### src/rtl/lsu_mem_ctrl.sv
`timescale 1ns/1ps
// lsu_mem_ctrl: load/store initiator turning func3-encoded core requests into byte-enabled word beats.
// Ports: clk_i/rst_n_i (async active-low); req_* core request handshake (valid/ready, we, func3, addr, wdata);
// resp_* one-cycle completion pulse with extended load data and illegal-access error;
// mem_* synchronous-read 32-bit byte-enabled memory beats (en, wren, word addr, be, wdata, rdata).
// Build option LSU_MISALIGN_TRAP_EN: word-crossing accesses are rejected with an error instead of being split.
module lsu_mem_ctrl #(
  parameter int ADDR_W = 12
) (
  input  logic              clk_i,
  input  logic              rst_n_i,
  input  logic              req_valid_i,
  output logic              req_ready_o,
  input  logic              req_we_i,
  input  logic [2:0]        req_func3_i,
  input  logic [ADDR_W-1:0] req_addr_i,
  input  logic [31:0]       req_wdata_i,
  output logic              resp_valid_o,
  output logic [31:0]       resp_rdata_o,
  output logic              resp_err_o,
  output logic              mem_en_o,
  output logic              mem_wren_o,
  output logic [ADDR_W-3:0] mem_addr_o,
  output logic [3:0]        mem_be_o,
  output logic [31:0]       mem_wdata_o,
  input  logic [31:0]       mem_rdata_i
);
  localparam logic [1:0] IDLE = 2'd0, BEAT0 = 2'd1, BEAT1 = 2'd2, DONE = 2'd3;
  function automatic logic crosses(input logic [2:0] f3, input logic [1:0] off);
    logic [2:0] sz;
    sz = f3[1] ? 3'd4 : (f3[0] ? 3'd2 : 3'd1);
    return ({1'b0, off} + sz) > 3'd4;
  endfunction
  logic [1:0]        state_q, state_d;
  logic              ready_q, we_q, err_q, hs, illegal_in, bad_in, split;
  logic              beat, hi_beat, done;
  logic [2:0]        f3_q;
  logic [ADDR_W-1:0] addr_q;
  logic [31:0]       wdata_q, lo_q, d;
  logic [3:0]        m;
  logic [7:0]        be_w;
  logic [63:0]       wd_w, rd64;
  assign hs = req_valid_i & ready_q;
  assign illegal_in = req_we_i ? (req_func3_i[2] | (&req_func3_i[1:0]))
                               : ((&req_func3_i[1:0]) | (&req_func3_i[2:1]));
`ifdef LSU_MISALIGN_TRAP_EN
  assign bad_in = illegal_in | crosses(req_func3_i, req_addr_i[1:0]);
  assign split  = 1'b0;
  assign lo_q   = '0;
`else
  assign bad_in = illegal_in;
  assign split  = crosses(f3_q, addr_q[1:0]);
  // Beat0 read data returns while beat1 is issued; hold it as the low word.
  always_ff @(posedge clk_i or negedge rst_n_i)
    if (!rst_n_i) lo_q <= '0;
    else if (state_q == BEAT1) lo_q <= mem_rdata_i;
`endif
  always_comb
    state_d = state_q == IDLE  ? (hs ? (bad_in ? DONE : BEAT0) : IDLE) :
              state_q == BEAT0 ? (split ? BEAT1 : DONE) :
              state_q == BEAT1 ? DONE : IDLE;
  // Ready is registered so it reads 0 while in reset and only rises once the FSM runs.
  always_ff @(posedge clk_i or negedge rst_n_i)
    if (!rst_n_i) begin
      state_q <= IDLE;
      ready_q <= 1'b0;
      we_q    <= 1'b0;
      err_q   <= 1'b0;
      f3_q    <= '0;
      addr_q  <= '0;
      wdata_q <= '0;
    end else begin
      state_q <= state_d;
      ready_q <= state_d == IDLE;
      if (hs) begin
        we_q    <= req_we_i;
        err_q   <= bad_in;
        f3_q    <= req_func3_i;
        addr_q  <= req_addr_i;
        wdata_q <= req_wdata_i;
      end
    end
  assign req_ready_o = ready_q;
  assign beat    = (state_q == BEAT0) | (state_q == BEAT1);
  assign hi_beat = state_q == BEAT1;
  assign done    = state_q == DONE;
  // Byte mask of the access size; shifting it (and the masked data) by the offset
  // across 64 bits gives beat0 in the low half and beat1 in the high half.
  assign m    = f3_q[1] ? 4'hF : (f3_q[0] ? 4'h3 : 4'h1);
  assign be_w = {4'b0, m} << addr_q[1:0];
  assign wd_w = {32'b0, wdata_q & {{8{m[3]}}, {8{m[2]}}, {8{m[1]}}, {8{m[0]}}}} << {addr_q[1:0], 3'b000};
  assign mem_en_o    = beat;
  assign mem_wren_o  = beat & we_q;
  assign mem_addr_o  = beat ? addr_q[ADDR_W-1:2] + {{(ADDR_W-3){1'b0}}, hi_beat} : '0;
  assign mem_be_o    = !beat ? 4'h0 : !we_q ? 4'hF : hi_beat ? be_w[7:4] : be_w[3:0];
  assign mem_wdata_o = !(beat & we_q) ? '0 : hi_beat ? wd_w[63:32] : wd_w[31:0];
  assign rd64 = split ? {mem_rdata_i, lo_q} : {32'b0, mem_rdata_i};
  assign d    = 32'(rd64 >> {addr_q[1:0], 3'b000});
  assign resp_valid_o = done;
  assign resp_err_o   = done & err_q;
  assign resp_rdata_o = !(done & !we_q & !err_q) ? '0 :
                        f3_q == 3'b000 ? {{24{d[7]}}, d[7:0]} :
                        f3_q == 3'b001 ? {{16{d[15]}}, d[15:0]} :
                        f3_q == 3'b100 ? {24'b0, d[7:0]} :
                        f3_q == 3'b101 ? {16'b0, d[15:0]} : d;
endmodule

### config.mk
export PLATFORM = ihp-sg13g2
export DESIGN_NAME = lsu_mem_ctrl
export DESIGN_NICKNAME = d
export VERILOG_FILES = /design/src/rtl/lsu_mem_ctrl.sv
export SDC_FILE = /design/constraint.sdc
export NUM_CORES = 1
export LEC_CHECK = 0
export BUFFER_PORTS_ARGS = -buffer_cell sg13g2_buf_2
export CAP_MARGIN = 30
export CORE_MARGIN = 22
export CORE_UTILIZATION = 51
export CTS_CLUSTER_SIZE = 4
export DETAILED_ROUTE_END_ITERATION = 8
export PLACE_DENSITY_LB_ADDON = 0.05
export SETUP_SLACK_MARGIN = 0.02
export SYNTH_ARGS = -nofsm -noshare
export SYNTH_HDL_FRONTEND = slang
export SYNTH_SLANG_ARGS = --single-unit
### constraint.sdc
create_clock -name clk_i -period 2.35 [get_ports clk_i]
set_input_delay 0.47 -clock clk_i [delete_from_list [all_inputs] [get_ports clk_i]]
set_output_delay 0.47 -clock clk_i [all_outputs]
set_load 0.1 [all_outputs]
Word level (Yosys, flattened, before mapping) --
Cells that the tools add are included. W data, S select, Z words.
Storage, ports and cells: bits in registers 84, output and inout bits 83, logic and storage cells 59
Cells by class: $add $sub $neg 2, order comparisons 1, equality and inequality tests 6, shift-type cells 3, multiplexer cells 23, bitwise operators 9, reduce and logical (&&, ||, !) cells 7
Operators by type and width (count):
- $mux W32 | 7
- $mux W64 | 1
- $shl A32 B5 Y64 | 1
- $shr A64 B5 Y32 | 1
- $and A32 B32 Y32 | 1
- $mux W4 | 4
- $mux W2 | 7
- $add A10 B1 Y10 | 1
- $mux W10 | 1
- $shl A4 B2 Y8 | 1
- $eq A3 B3 Y1 const B | 2
- $and A1 B1 Y1 | 5
- $eq A2 B2 Y1 const B | 2
- $logic_not A2 Y1 | 2
- $reduce_and A2 Y1 | 2
- $add A2 B3 Y3 | 1
- $eq A3 B1 Y1 const B | 1
- $gt A3 B3 Y1 const B | 1
- $logic_not A3 Y1 | 1
- $mux W3 | 1
- $or A1 B1 Y1 | 3
- $eq A2 B1 Y1 const B | 1
- $logic_not A1 Y1 | 2
- $mux W1 | 2

Depth between registers and ports, before layout --
Gate-level depths: netlist of run 1.
depth in word-level cells 11, depth in mapped cells 9

Worst setup path before layout of run 1 --
OpenSTA, ideal clock, no wires.
kind input port to output port, start input port mem_rdata_i[23], end output port resp_rdata_o[20], arrival 1.775 ns, data required time 1.880 ns, path slack 0.105 ns, stages on the path 7, path buffers 2, path through mux2_1 mux2_1 a221oi_1 or4_1 buf_8 buf_16 nand3_1
On the way: word-level cells in the longest chain between the ends 5
Ends and longest elaborated chain:
- from (decl) | RTL line 26 | input logic [31:0] mem_rdata_i
- $mux W64 (*) | RTL line 97 | assign rd64 = split ? {mem_rdata_i, lo_q} : {32'b0, mem_rdata_i};
- $shr A64 B5 Y32 (*) | RTL line 98 | assign d = 32'(rd64 >> {addr_q[1:0], 3'b000});
- $mux W32 | RTL line 103 | f3_q == 3'b001 ? {{16{d[15]}}, d[15:0]} :
- $mux W32 (*) | RTL line 102 | f3_q == 3'b000 ? {{24{d[7]}}, d[7:0]} :
- $mux W32 (*) | RTL line 101 | assign resp_rdata_o = !(done & !we_q & !err_q) ? '0 :
- to (decl) | RTL line 19 | output logic [31:0] resp_rdata_o,
Every way passes the cells marked *; elsewhere a longest branch is shown, timed or not.

Final worst setup path of run 1 --
start register f3_q[0], end output port mem_wdata_o[30]
On the way: word-level cells in the longest chain between the ends 6
Ends and longest elaborated chain:
- from (decl) | RTL line 37 | logic [2:0] f3_q;
- from (signal assigned) | RTL line 78 | f3_q <= req_func3_i;
- $mux W2 | RTL line 89 | assign m = f3_q[1] ? 4'hF : (f3_q[0] ? 4'h3 : 4'h1);
- $mux W4 | RTL line 89
- $and A32 B32 Y32 | RTL line 91 | assign wd_w = {32'b0, wdata_q & {{8{m[3]}}, {8{m[2]}}, {8{m[1]}}, {8{m[0]}}}} << {addr_q[1:0], 3'b000};
- $shl A32 B5 Y64 | RTL line 91
- $mux W32 (2 in a row) | RTL line 96 | assign mem_wdata_o = !(beat & we_q) ? '0 : hi_beat ? wd_w[63:32] : wd_w[31:0];
- to (decl) | RTL line 25 | output logic [31:0] mem_wdata_o,
No other way between the ends.

==> results of run 1 <==
worst max-delay path, delay by kind of cell (launching register included):
kind | cells | cell delay (ns)
AOI/OAI and AO/OA | 2 | 0.29
and+or+nand+nor | 3 | 0.44
DFF | 1 | 0.28
buffers and inverters | 2 | 0.46
kinds of logic (layout without fill, tap and decap cells):
| family | Yosys count | count (layout) |
|---|---|---|
| buffers and inverters | 66 | 283 |
| XOR/XNOR | 6 | 6 |
| flip-flops | 76 | 76 |
| AND/OR/NAND/NOR | 207 | 207 |
| multiplexers | 137 | 137 |
| AO/OA/AOI/OAI | 118 | 118 |
flip-flops by register name (all words and copies together), names as in the netlist:
register	cells
wdata_q	32
lo_q	24
addr_q	12
f3_q	3
state_q	2
err_q	1
req_ready_o	1
we_q	1
cells in the mapped netlist:
cell type  number  share of area
buf_8           7          0.016
inv_1           8         0.0043
nor2_1         25          0.018
nand3b_1        1         0.0012
a221oi_1        8          0.011
mux4_1         16          0.060
buf_16          1         0.0044
inv_2           1        0.00071
a21oi_1        35          0.031
nor3_1          9         0.0080
buf_4          10          0.014
or4_1           2         0.0028
mux2_1        121           0.21
nor4_2          1         0.0021
nand2_2         3         0.0032
or2_1           4         0.0035
a21o_1          3         0.0037
nand3_1        38          0.034
a22oi_1        27          0.029
buf_1          22          0.016
xor2_1          2         0.0028
nand2_1        93          0.066
nor2b_1        15          0.013
nor2_2          6         0.0064
buf_2          17          0.015
o21ai_1        45          0.040
nand4_1         1         0.0011
xnor2_1         4         0.0057
and2_1          3         0.0027
nor3_2          2         0.0032
dfrbpq_1       76           0.36
nand2b_1        4         0.0035
metal layers:
layer   vias to the layer above  GRT usage
Metal5                        -          0
Metal4                        2    0.00451
Metal3                      224      0.168
Metal2                     2596      0.264
Metal1                     2702          -
cell type report:
cell class              count  area (sq um)
clock inverters             4          21.8
clock buffers              17           749
flip-flops and latches     76          3730
repair buffers            253          3040
inverters                   9          52.6
multi-input cells         468          5810
fillers                   947          6340
repair_timing:
item                                    in CTS  in global routing
setup buffers                                4                  4
endpoints found under the setup margin      21                 49
gates resized for setup                     10                 17
pin swaps                                    5                  9
final timing paths:
check | slack, ns | start | depth (start not counted) | to
setup / recovery | 0.11 | f3_q[0]$_DFFE_PN0P_ | 7 | mem_wdata_o[30]
setup reg to reg | 0.89 | state_q[0]$_DFF_PN0_ | 5 | lo_q[26]$_DFFE_PN0P_
hold reg to reg | 0.31 | err_q$_DFFE_PN0P_ | 2 | err_q$_DFFE_PN0P_
max in group asynchronous | 1.38 | rst_n_i | 3 | lo_q[26]$_DFFE_PN0P_
min in group asynchronous | 0.40 | rst_n_i | 1 | wdata_q[19]$_DFFE_PN0P_
hold / removal | 0.31 | err_q$_DFFE_PN0P_ | 2 | err_q$_DFFE_PN0P_
metrics by stage:
stage / hold WS (ns) / cells / utilization / area, sq um
final: 0.311 / 827 / 0.679 / 13400
after global routing: 0.326 / 827 / 0.679 / 13400
after CTS: 0.309 / 823 / 0.674 / 13300
after global placement: 0.296 / 798 / 0.632 / 12500
after floorplan: 0.275 / 610 / - / 10200
after detailed placement: 0.299 / 798 / 0.632 / 12500
cells in the final DEF, fill, tap and decap left out, drive strengths merged:
cell / n
buf: 270
mux2: 121
nand2: 96
dfrbpq: 76
o21ai: 45
nand3: 38
a21oi: 35
nor2: 31
a22oi: 27
mux4: 16
nor2b: 15
inv: 13
nor3: 11
a221oi: 8
xnor2: 4
nand2b: 4
or2: 4
a21o: 3
and2: 3
or4: 2
xor2: 2
nand3b: 1
nor4: 1
nand4: 1
power breakdown:
| part | internal [mW] | switching (mW) |
|---|---|---|
| combinational | 2.28 | 3.48 |
| sequential | 2.65 | 0.399 |
| clock | 1.02 | 0.435 |
| total | 5.96 | 4.31 |
==> impl_metrics.tcl, run 1 <==
set metrics [dict create \
    worstSkewPairLatency_ns 0.30 \
    dr_total_vias 5524 \
    clock-skew-final_ns 0.00304 \
    cp_slowest_cell "dfrbpq_1" \
    placement.io_buffers 165 \
    drive_gt1_frac 0.270 \
    total_leakage_power_nw 522 \
    design_power_total_mw 10.3 \
    synth_cells 610 \
    ys_warn_count 1 \
    dp.final_hpwl_mm 22.2 \
    ctsRootBufferMaster "buf_8" \
    antenna_found_initial 0 \
    final-hold-violation-count 0 \
    grtUsageTotal 0.106 \
    die_height_um 186 \
    wl_per_cell_um 33.1 \
    failing_checks "max-fanout violations" \
    worst_slack_ns 0.108 \
    setup-violations-final 0 \
    final-max-slew-violation-count 0 \
    cts-root-to-sink-buffers 2 \
    required_ns 1.88 \
    area_added_between_synthesis_and_finish_pct 30.9 \
    via_count_of_the_first_global_routing_pass 5616 \
    netlist-cell-type-count 32 \
    final_wirelength_mm 27.4 \
    nets 908 \
    synth-compound-area-share 0.115 \
    tns_setup_ns 0 \
    starting_utilization_of_the_core_area 0.518 \
    grt_start_max_net_pins 17 \
    drcViolationCount 0 \
    tap_cells 0 \
    cts_tree "done" \
    highest_layer "Metal5" \
    mappedNetlistArea_sq_um 10200 \
    antenna_violating_nets_post_route 0 \
    ir_worst_vdd_mv 11.5 \
    yosys.area_share.xor_xnor 0.00851 \
    sequential_fraction_of_the_synthesis_area 0.364 \
    path_clk_slew_ns 0.03 \
    holdCritPathClass "reg -> reg" \
    dominant_combinational_cell_family_by_area_after_synthesis "multiplexers" \
    cap_violations 0 \
    floorplan.die.width_um 186 \
    cp_data_arrival_time_ns 1.77 \
    synth_seq_cells 76 \
    synth.avg_cell_area_sq_um 16.8 \
    detail_route.iter0.violations 379 \
    wirelength_metal2_mm 13.5 \
    core-area_sq_um 19700 \
    synth_simple_gate_area_frac 0.168 \
    power.density_nw_per_um2 767 \
    cts.sinks 76 \
    critical_path_class "reg -> out" \
    floorplan.die_area_sq_um 34500 \
    capturing_element_type_of_the_critical_path "primary output" \
    cp_cell_sequence "or2_2, buf_1, nand2_1, o21ai_1, nand2_1, a21oi_1, buf_2" \
    metal3_wirelength_mm 12.6 \
    ctsHoldBuffers 0 \
    finalCritPeriodShare 0.954 \
    rows 37 \
    critPathMaxFanout 8 \
    number_of_nets_produced_by_synthesis 693 \
    max_freq_mhz 446 \
    outcome "finished, violations left" \
    metal4_wirelength_mm 1.19 \
    timing_worst_slew_pin_value_ns 0.485 \
    routabilityCongestion 0.593 \
    layout_min_cycle_time_ns 2.24 \
    ioPinCount 166 \
    setup_repair_after_global_routing_missed_its_margin "true" \
    dp_worst_setup_slack_ns 0.173 \
    slowest_delay_ns 0.28 \
    antenna-diode-count 0 \
    synth.mux.area_fraction 0.274 \
    drv_fanout 1 \
    cp-start-kind "flip-flop" \
    detailedRoute.firstPassIterationCount 4 \
    gr-total-overflow 0 \
    route.detailed.vias_per_inst 6.68 \
    cp_common_cell "nand2_1" \
    wire_length_of_the_first_global_routing_pass_mm 40.8 \
    h-tree-depth 4 \
    max_slew_margin 0.807 \
    cts_buffers 17 \
]
Power figures use the tool's default switching activity.
==> inputs of run 2 (changes only) <==
RECOVER_POWER = 100   (was unset)
==> impl_metrics.tcl, run 2 (same netlist as run 1, synthesis figures left out) <==
set metrics [dict create \
    path_clk_slew_ns 0.03 \
    rows 37 \
    r2r_slack_ns 0.88 \
    cts_buffers 17 \
    holdCritPathClass "reg -> reg" \
    cts.sinks 76 \
    worstSkewPairLatency_ns 0.30 \
    via_count_of_the_first_global_routing_pass 5616 \
    route.detailed.vias_per_inst 6.68 \
    floorplan.die_area_sq_um 34500 \
    max_freq_mhz 441 \
    regMostFlops "wdata_q" \
    setup_repair_after_global_routing_missed_its_margin "true" \
    swShare 0.423 \
    tap_cells 0 \
    grt_start_max_net_pins 17 \
    detail_route.iter0.violations 405 \
    psw_mw 4.31 \
    nets 908 \
    floorplan.die.width_um 186 \
    routabilityCongestion 0.593 \
    starting_utilization_of_the_core_area 0.518 \
    largest_registers "wdata_q (32), lo_q (24), addr_q (12)" \
    layout_commonest_cell "buf_2" \
    detailedRoute.firstPassIterationCount 4 \
    die_height_um 186 \
    ioPinCount 166 \
    design_power_total_mw 10.2 \
    h-tree-depth 4 \
    finalCritPeriodShare 0.964 \
    fillers 967 \
    gr-total-overflow 0 \
    dp.final_hpwl_mm 22.2 \
    final-max-slew-violation-count 0 \
    ctsRootBufferMaster "buf_8" \
    grtUsageTotal 0.106 \
    r2r-end "lo_q[26]$_DFFE_PN0P_" \
    cts-root-to-sink-buffers 2 \
    critical_path_class "reg -> out" \
    cts_tree "done" \
    antenna_found_initial 0 \
    cap_violations 0 \
    hold_worst_path_end "err_q$_DFFE_PN0P_" \
    drcViolationCount 0 \
    comb_power_share 0.557 \
    area_added_between_synthesis_and_finish_pct 29.1 \
    outcome "finished, violations left" \
    dr_total_vias 5526 \
    worst-r2r-cell-count 5 \
    cp-start-kind "flip-flop" \
    clock-skew-final_ns 0.00251 \
    finalHoldWorstSlack_ns 0.310 \
    placement.io_buffers 165 \
    ctsHoldBuffers 0 \
    most_used_cells_in_the_layout_excluding_fill_and_tap_cells "buf_2, mux2_1, nand2_1, buf_1, dfrbpq_1" \
    hold_depth 2 \
    critPathMaxFanout 8 \
    ir_worst_vdd_mv 10.9 \
    critical_path.reg2reg.startpoint "state_q[0]$_DFF_PN0_" \
    timing_worst_slew_pin_value_ns 0.483 \
    cp_data_arrival_time_ns 1.80 \
    largest_reg_flops 32 \
    internal-power_mw 5.87 \
    setup-violations-final 0 \
    final-hold-violation-count 0 \
    failing_checks "max-fanout violations" \
    hp-start "err_q$_DFFE_PN0P_" \
    max_slew_margin 0.807 \
    antenna_violating_nets_post_route 0 \
    required_ns 1.88 \
    capturing_element_type_of_the_critical_path "primary output" \
    layout_min_cycle_time_ns 2.27 \
    clock_power_share 0.143 \
    power_frac_seq 0.300 \
    wl_per_cell_um 33.1 \
    final_wirelength_mm 27.4 \
    drive_gt1_frac 0.249 \
    drv_fanout 1 \
    power.density_nw_per_um2 770 \
    antenna-diode-count 0 \
    total_leakage_power_nw 525 \
    wire_length_of_the_first_global_routing_pass_mm 40.8 \
    core-area_sq_um 19700 \
]
## run 2: changes by cell type in the layout (fill, tap and decap cells not counted)
cell	change
buf_16	-4
buf_4	-1
buf_2	-12
buf_1	+17
## run 2: worst max path at each step
stage | from | cells past startpoint | endpoint | slack, ns
3_3_place_gp | mem_rdata_i[23] | 8 | resp_rdata_o[24] | 0.22
2_1_floorplan | mem_rdata_i[23] | 7 | resp_rdata_o[20] | 0.11
6_report | addr_q[0]$_DFFE_PN0P_ | 6 | mem_wdata_o[22] | 0.08
4_1_cts | state_q[1]$_DFF_PN0_ | 7 | mem_wdata_o[23] | 0.03
3_5_place_dp | mem_rdata_i[23] | 8 | resp_rdata_o[28] | 0.17
5_1_grt | addr_q[0]$_DFFE_PN0P_ | 8 | resp_rdata_o[29] | -0.004
## run 2: cell type report
| type | count | area [sq um] | share of cell area |
|---|---|---|---|
| clock buffer | 17 | 749 | 0.0567 |
| clock inverter | 4 | 21.8 | 0.00165 |
| inverter | 9 | 52.6 | 0.00398 |
| multi-input combinational | 468 | 5810 | 0.439 |
| sequential | 76 | 3730 | 0.282 |
| timing repair buffer | 253 | 2860 | 0.216 |
## run 2: power groups by stage
| stage | Sequential (mW) | Clock (mW) | Combinational (mW) |
|---|---|---|---|
| global placement | 3.03 | 0 | 5.59 |
| floorplan | 2.91 | 0 | 4.44 |
| global route | 3.12 | 1.53 | 5.98 |
| CTS | 3.05 | 1.48 | 5.71 |
| detailed placement | 3.06 | 0 | 5.67 |
| finish | 3.05 | 1.46 | 5.66 |
## run 2: metrics by stage
step	instances	setup WS, ns	area (sq um)	util	setup TNS (ns)
CTS	823	0.0308	13300	0.674	0
global placement	798	0.215	12500	0.632	0
global route	827	-0.00415	13200	0.670	-0.00415
floorplan	610	0.105	10200	-	0
detailed placement	798	0.173	12500	0.632	0
finish	827	0.0835	13200	0.670	0
## run 2: worst max-delay path, stage by stage (launching register included)
cell      delay [ns]
dfrbpq_2        0.23
buf_1           0.16
nand2b_1        0.17
nor2_1          0.41
a22oi_1         0.14
a21oi_1         0.14
buf_2           0.26
## run 2: timing repair
item / CTS / global route
pin swaps: 5 / 9
setup endpoints to repair: 21 / 49
resized for setup: 10 / 17
setup buffers: 4 / 4
## run 2: routing by layer
layer,wire (um),vias to the layer above,track usage
Metal2,13500,2614,0.264
Metal1,-,2702,-
Metal3,12600,206,0.168
Metal5,12,-,0
Metal4,1200,4,0.00451
==> inputs of run 3 (changes only) <==
BUFFER_PORTS_ARGS = -buffer_cell sg13g2_buf_1   (was -buffer_cell sg13g2_buf_2)
CORE_MARGIN = 20   (was 22)
==> impl_metrics.tcl, run 3 (same netlist as run 1, synthesis figures left out) <==
set metrics [dict create \
    outcome "finished, violations left" \
    failing_checks "max-fanout violations" \
    worst_slack_ns 0.104 \
    antenna-diode-count 0 \
    power.density_nw_per_um2 780 \
    cp-start-kind "flip-flop" \
    capturing_element_type_of_the_critical_path "primary output" \
    critical_path_class "reg -> out" \
    path_clk_slew_ns 0.03 \
    layout_min_cycle_time_ns 2.25 \
    grt_use_metal2 0.272 \
    timing_worst_slew_pin_value_ns 0.439 \
    dp_worst_setup_slack_ns 0.197 \
    route.detailed.vias_per_inst 6.58 \
    most_used_cells_in_the_layout_excluding_fill_and_tap_cells "buf_1, mux2_1, nand2_1, dfrbpq_1, o21ai_1" \
    worst-r2r-cell-count 4 \
    ctsRootBufferMaster "buf_8" \
    clock_power_share 0.145 \
    cts_buffers 17 \
    cp_data_arrival_time_ns 1.78 \
    largest_reg_flops 32 \
    placement.io_buffers 165 \
    ir_worst_vdd_mv 25.6 \
    grt_start_max_net_pins 17 \
    drv_fanout 1 \
    wl_per_cell_um 31.7 \
    floorplan.die_area_sq_um 33000 \
    psw_mw 4.24 \
    clock-skew-final_ns 0.00704 \
    cp_common_cell "buf_1" \
    die_height_um 182 \
    critical_path_buf_inv_count 4 \
    comb_power_share 0.549 \
    setup-violations-final 0 \
    r2r_slack_ns 1.04 \
    tap_cells 0 \
    worstSkewPairLatency_ns 0.30 \
    holdCritPathClass "reg -> reg" \
    gr-max-usage-layer "Metal2" \
    grtUsageTotal 0.106 \
    dpl.cell_count 805 \
    final-max-slew-violation-count 0 \
    total_leakage_power_nw 499 \
    gr-total-overflow 0 \
    largest_registers "wdata_q (32), lo_q (24), addr_q (12)" \
    core-area_sq_um 19200 \
    starting_utilization_of_the_core_area 0.533 \
    grt_util_metal4 0.00365 \
    layout_commonest_cell "buf_1" \
    cp-startpoint "addr_q[0]$_DFFE_PN0P_" \
    area_added_between_synthesis_and_finish_pct 24.9 \
    internal-power_mw 5.74 \
    critPathCapture "mem_wdata_o[25]" \
    drive_gt1_frac 0.129 \
    final_wirelength_mm 26.3 \
    regMostFlops "wdata_q" \
    instances_no_fill 831 \
    cts-root-to-sink-buffers 2 \
    finalCritPeriodShare 0.956 \
    family_of_cells_with_the_greatest_summed_delay_on_the_critical_path "buffers and inverters" \
    grt_use_metal3 0.163 \
    ctsHoldBuffers 0 \
    swShare 0.425 \
    antenna_found_initial 0 \
    antenna_violating_nets_post_route 0 \
    nets 912 \
    max_freq_mhz 445 \
    final-hold-violation-count 0 \
    ioPinCount 166 \
    power_frac_seq 0.306 \
    max_slew_margin 0.825 \
    dr_total_vias 5472 \
    floorplan.die.width_um 182 \
    cts_tree "done" \
    cp_cell_sequence "buf_2, buf_1, buf_1, mux2_1, nand3_1, a21oi_1, buf_4" \
    critPathMaxFanout 8 \
    tns_setup_ns 0 \
    finish.utilization 0.666 \
    timing.critical_path.depth 7 \
    dp.final_hpwl_mm 21.5 \
    finalHoldWorstSlack_ns 0.309 \
    cap_violations 0 \
    rows 36 \
    detailedRoute.firstPassIterationCount 5 \
    cts.sinks 76 \
    h-tree-depth 4 \
    slowest_delay_ns 0.28 \
    detail_route.iter0.violations 300 \
    wire_length_of_the_first_global_routing_pass_mm 39.9 \
    required_ns 1.88 \
    critical_path.reg2reg.startpoint "state_q[0]$_DFF_PN0_" \
    drcViolationCount 0 \
    setup_repair_after_global_routing_missed_its_margin "true" \
    routabilityCongestion 0.584 \
    via_count_of_the_first_global_routing_pass 5510 \
    r2r-end "lo_q[26]$_DFFE_PN0P_" \
    cp_slowest_cell "dfrbpq_1" \
]
[run 3: cell count changes in the layout (fill, tap and decap cells not counted), sizes merged]
cell and delta:
buf +4
[run 3: metrics by stage]
step / total power, mW / area (sq um)
2_1_floorplan: 7.34 / 10200
3_3_place_gp: 8.66 / 12400
3_5_place_dp: 8.74 / 12400
4_1_cts: 10.2 / 13200
5_1_grt: 10.4 / 12800
6_report: 9.97 / 12800
[run 3: cell type report]
| cell class | count | area [sq um] |
|---|---|---|
| inverters | 9 | 49.0 |
| repair buffers | 257 | 2440 |
| multi-input cells | 468 | 5800 |
| clock buffers | 17 | 749 |
| clock inverters | 4 | 21.8 |
| flip-flops and latches | 76 | 3720 |
| fillers | 970 | 6420 |
[run 3: worst register-to-register path: cells and delay by family (launching register included)]
kind,cells,stage delay (ns)
buffers and inverters,2,0.54
DFF,1,0.24
and+or+nand+nor,1,0.19
muxes,1,0.22
[run 3: power by group through the flow]
| stage | registers (mW) | logic, mW | clock network, mW |
|---|---|---|---|
| after floorplan | 2.91 | 4.44 | 0 |
| after global placement | 3.05 | 5.61 | 0 |
| final | 3.05 | 5.48 | 1.44 |
| after detailed placement | 3.07 | 5.67 | 0 |
| after CTS | 3.06 | 5.69 | 1.46 |
| after global routing | 3.13 | 5.80 | 1.51 |
[run 3: metal layers]
layer | routed length (um) | share of wire
Metal5 | 58 | 0.0022
Metal4 | 1380 | 0.053
Metal3 | 11600 | 0.44
Metal2 | 13300 | 0.51
[run 3: repair_timing]
action,4_1_cts,5_1_grt
cloned,0,0
setup buffers,0,5
setup endpoints to repair,7,49
gates resized for setup,1,9
pin swaps,0,4
[run 3: worst min-delay path by stage]
stage	start	end	slack (ns)	depth (start not counted)
after detailed placement	err_q$_DFFE_PN0P_	err_q$_DFFE_PN0P_	0.30	2
final	err_q$_DFFE_PN0P_	err_q$_DFFE_PN0P_	0.31	2
after floorplan	err_q$_DFFE_PN0P_	err_q$_DFFE_PN0P_	0.27	2
after global placement	err_q$_DFFE_PN0P_	err_q$_DFFE_PN0P_	0.30	2
after CTS	err_q$_DFFE_PN0P_	err_q$_DFFE_PN0P_	0.31	2
after global routing	req_wdata_i[0]	wdata_q[0]$_DFFE_PN0P_	0.32	2
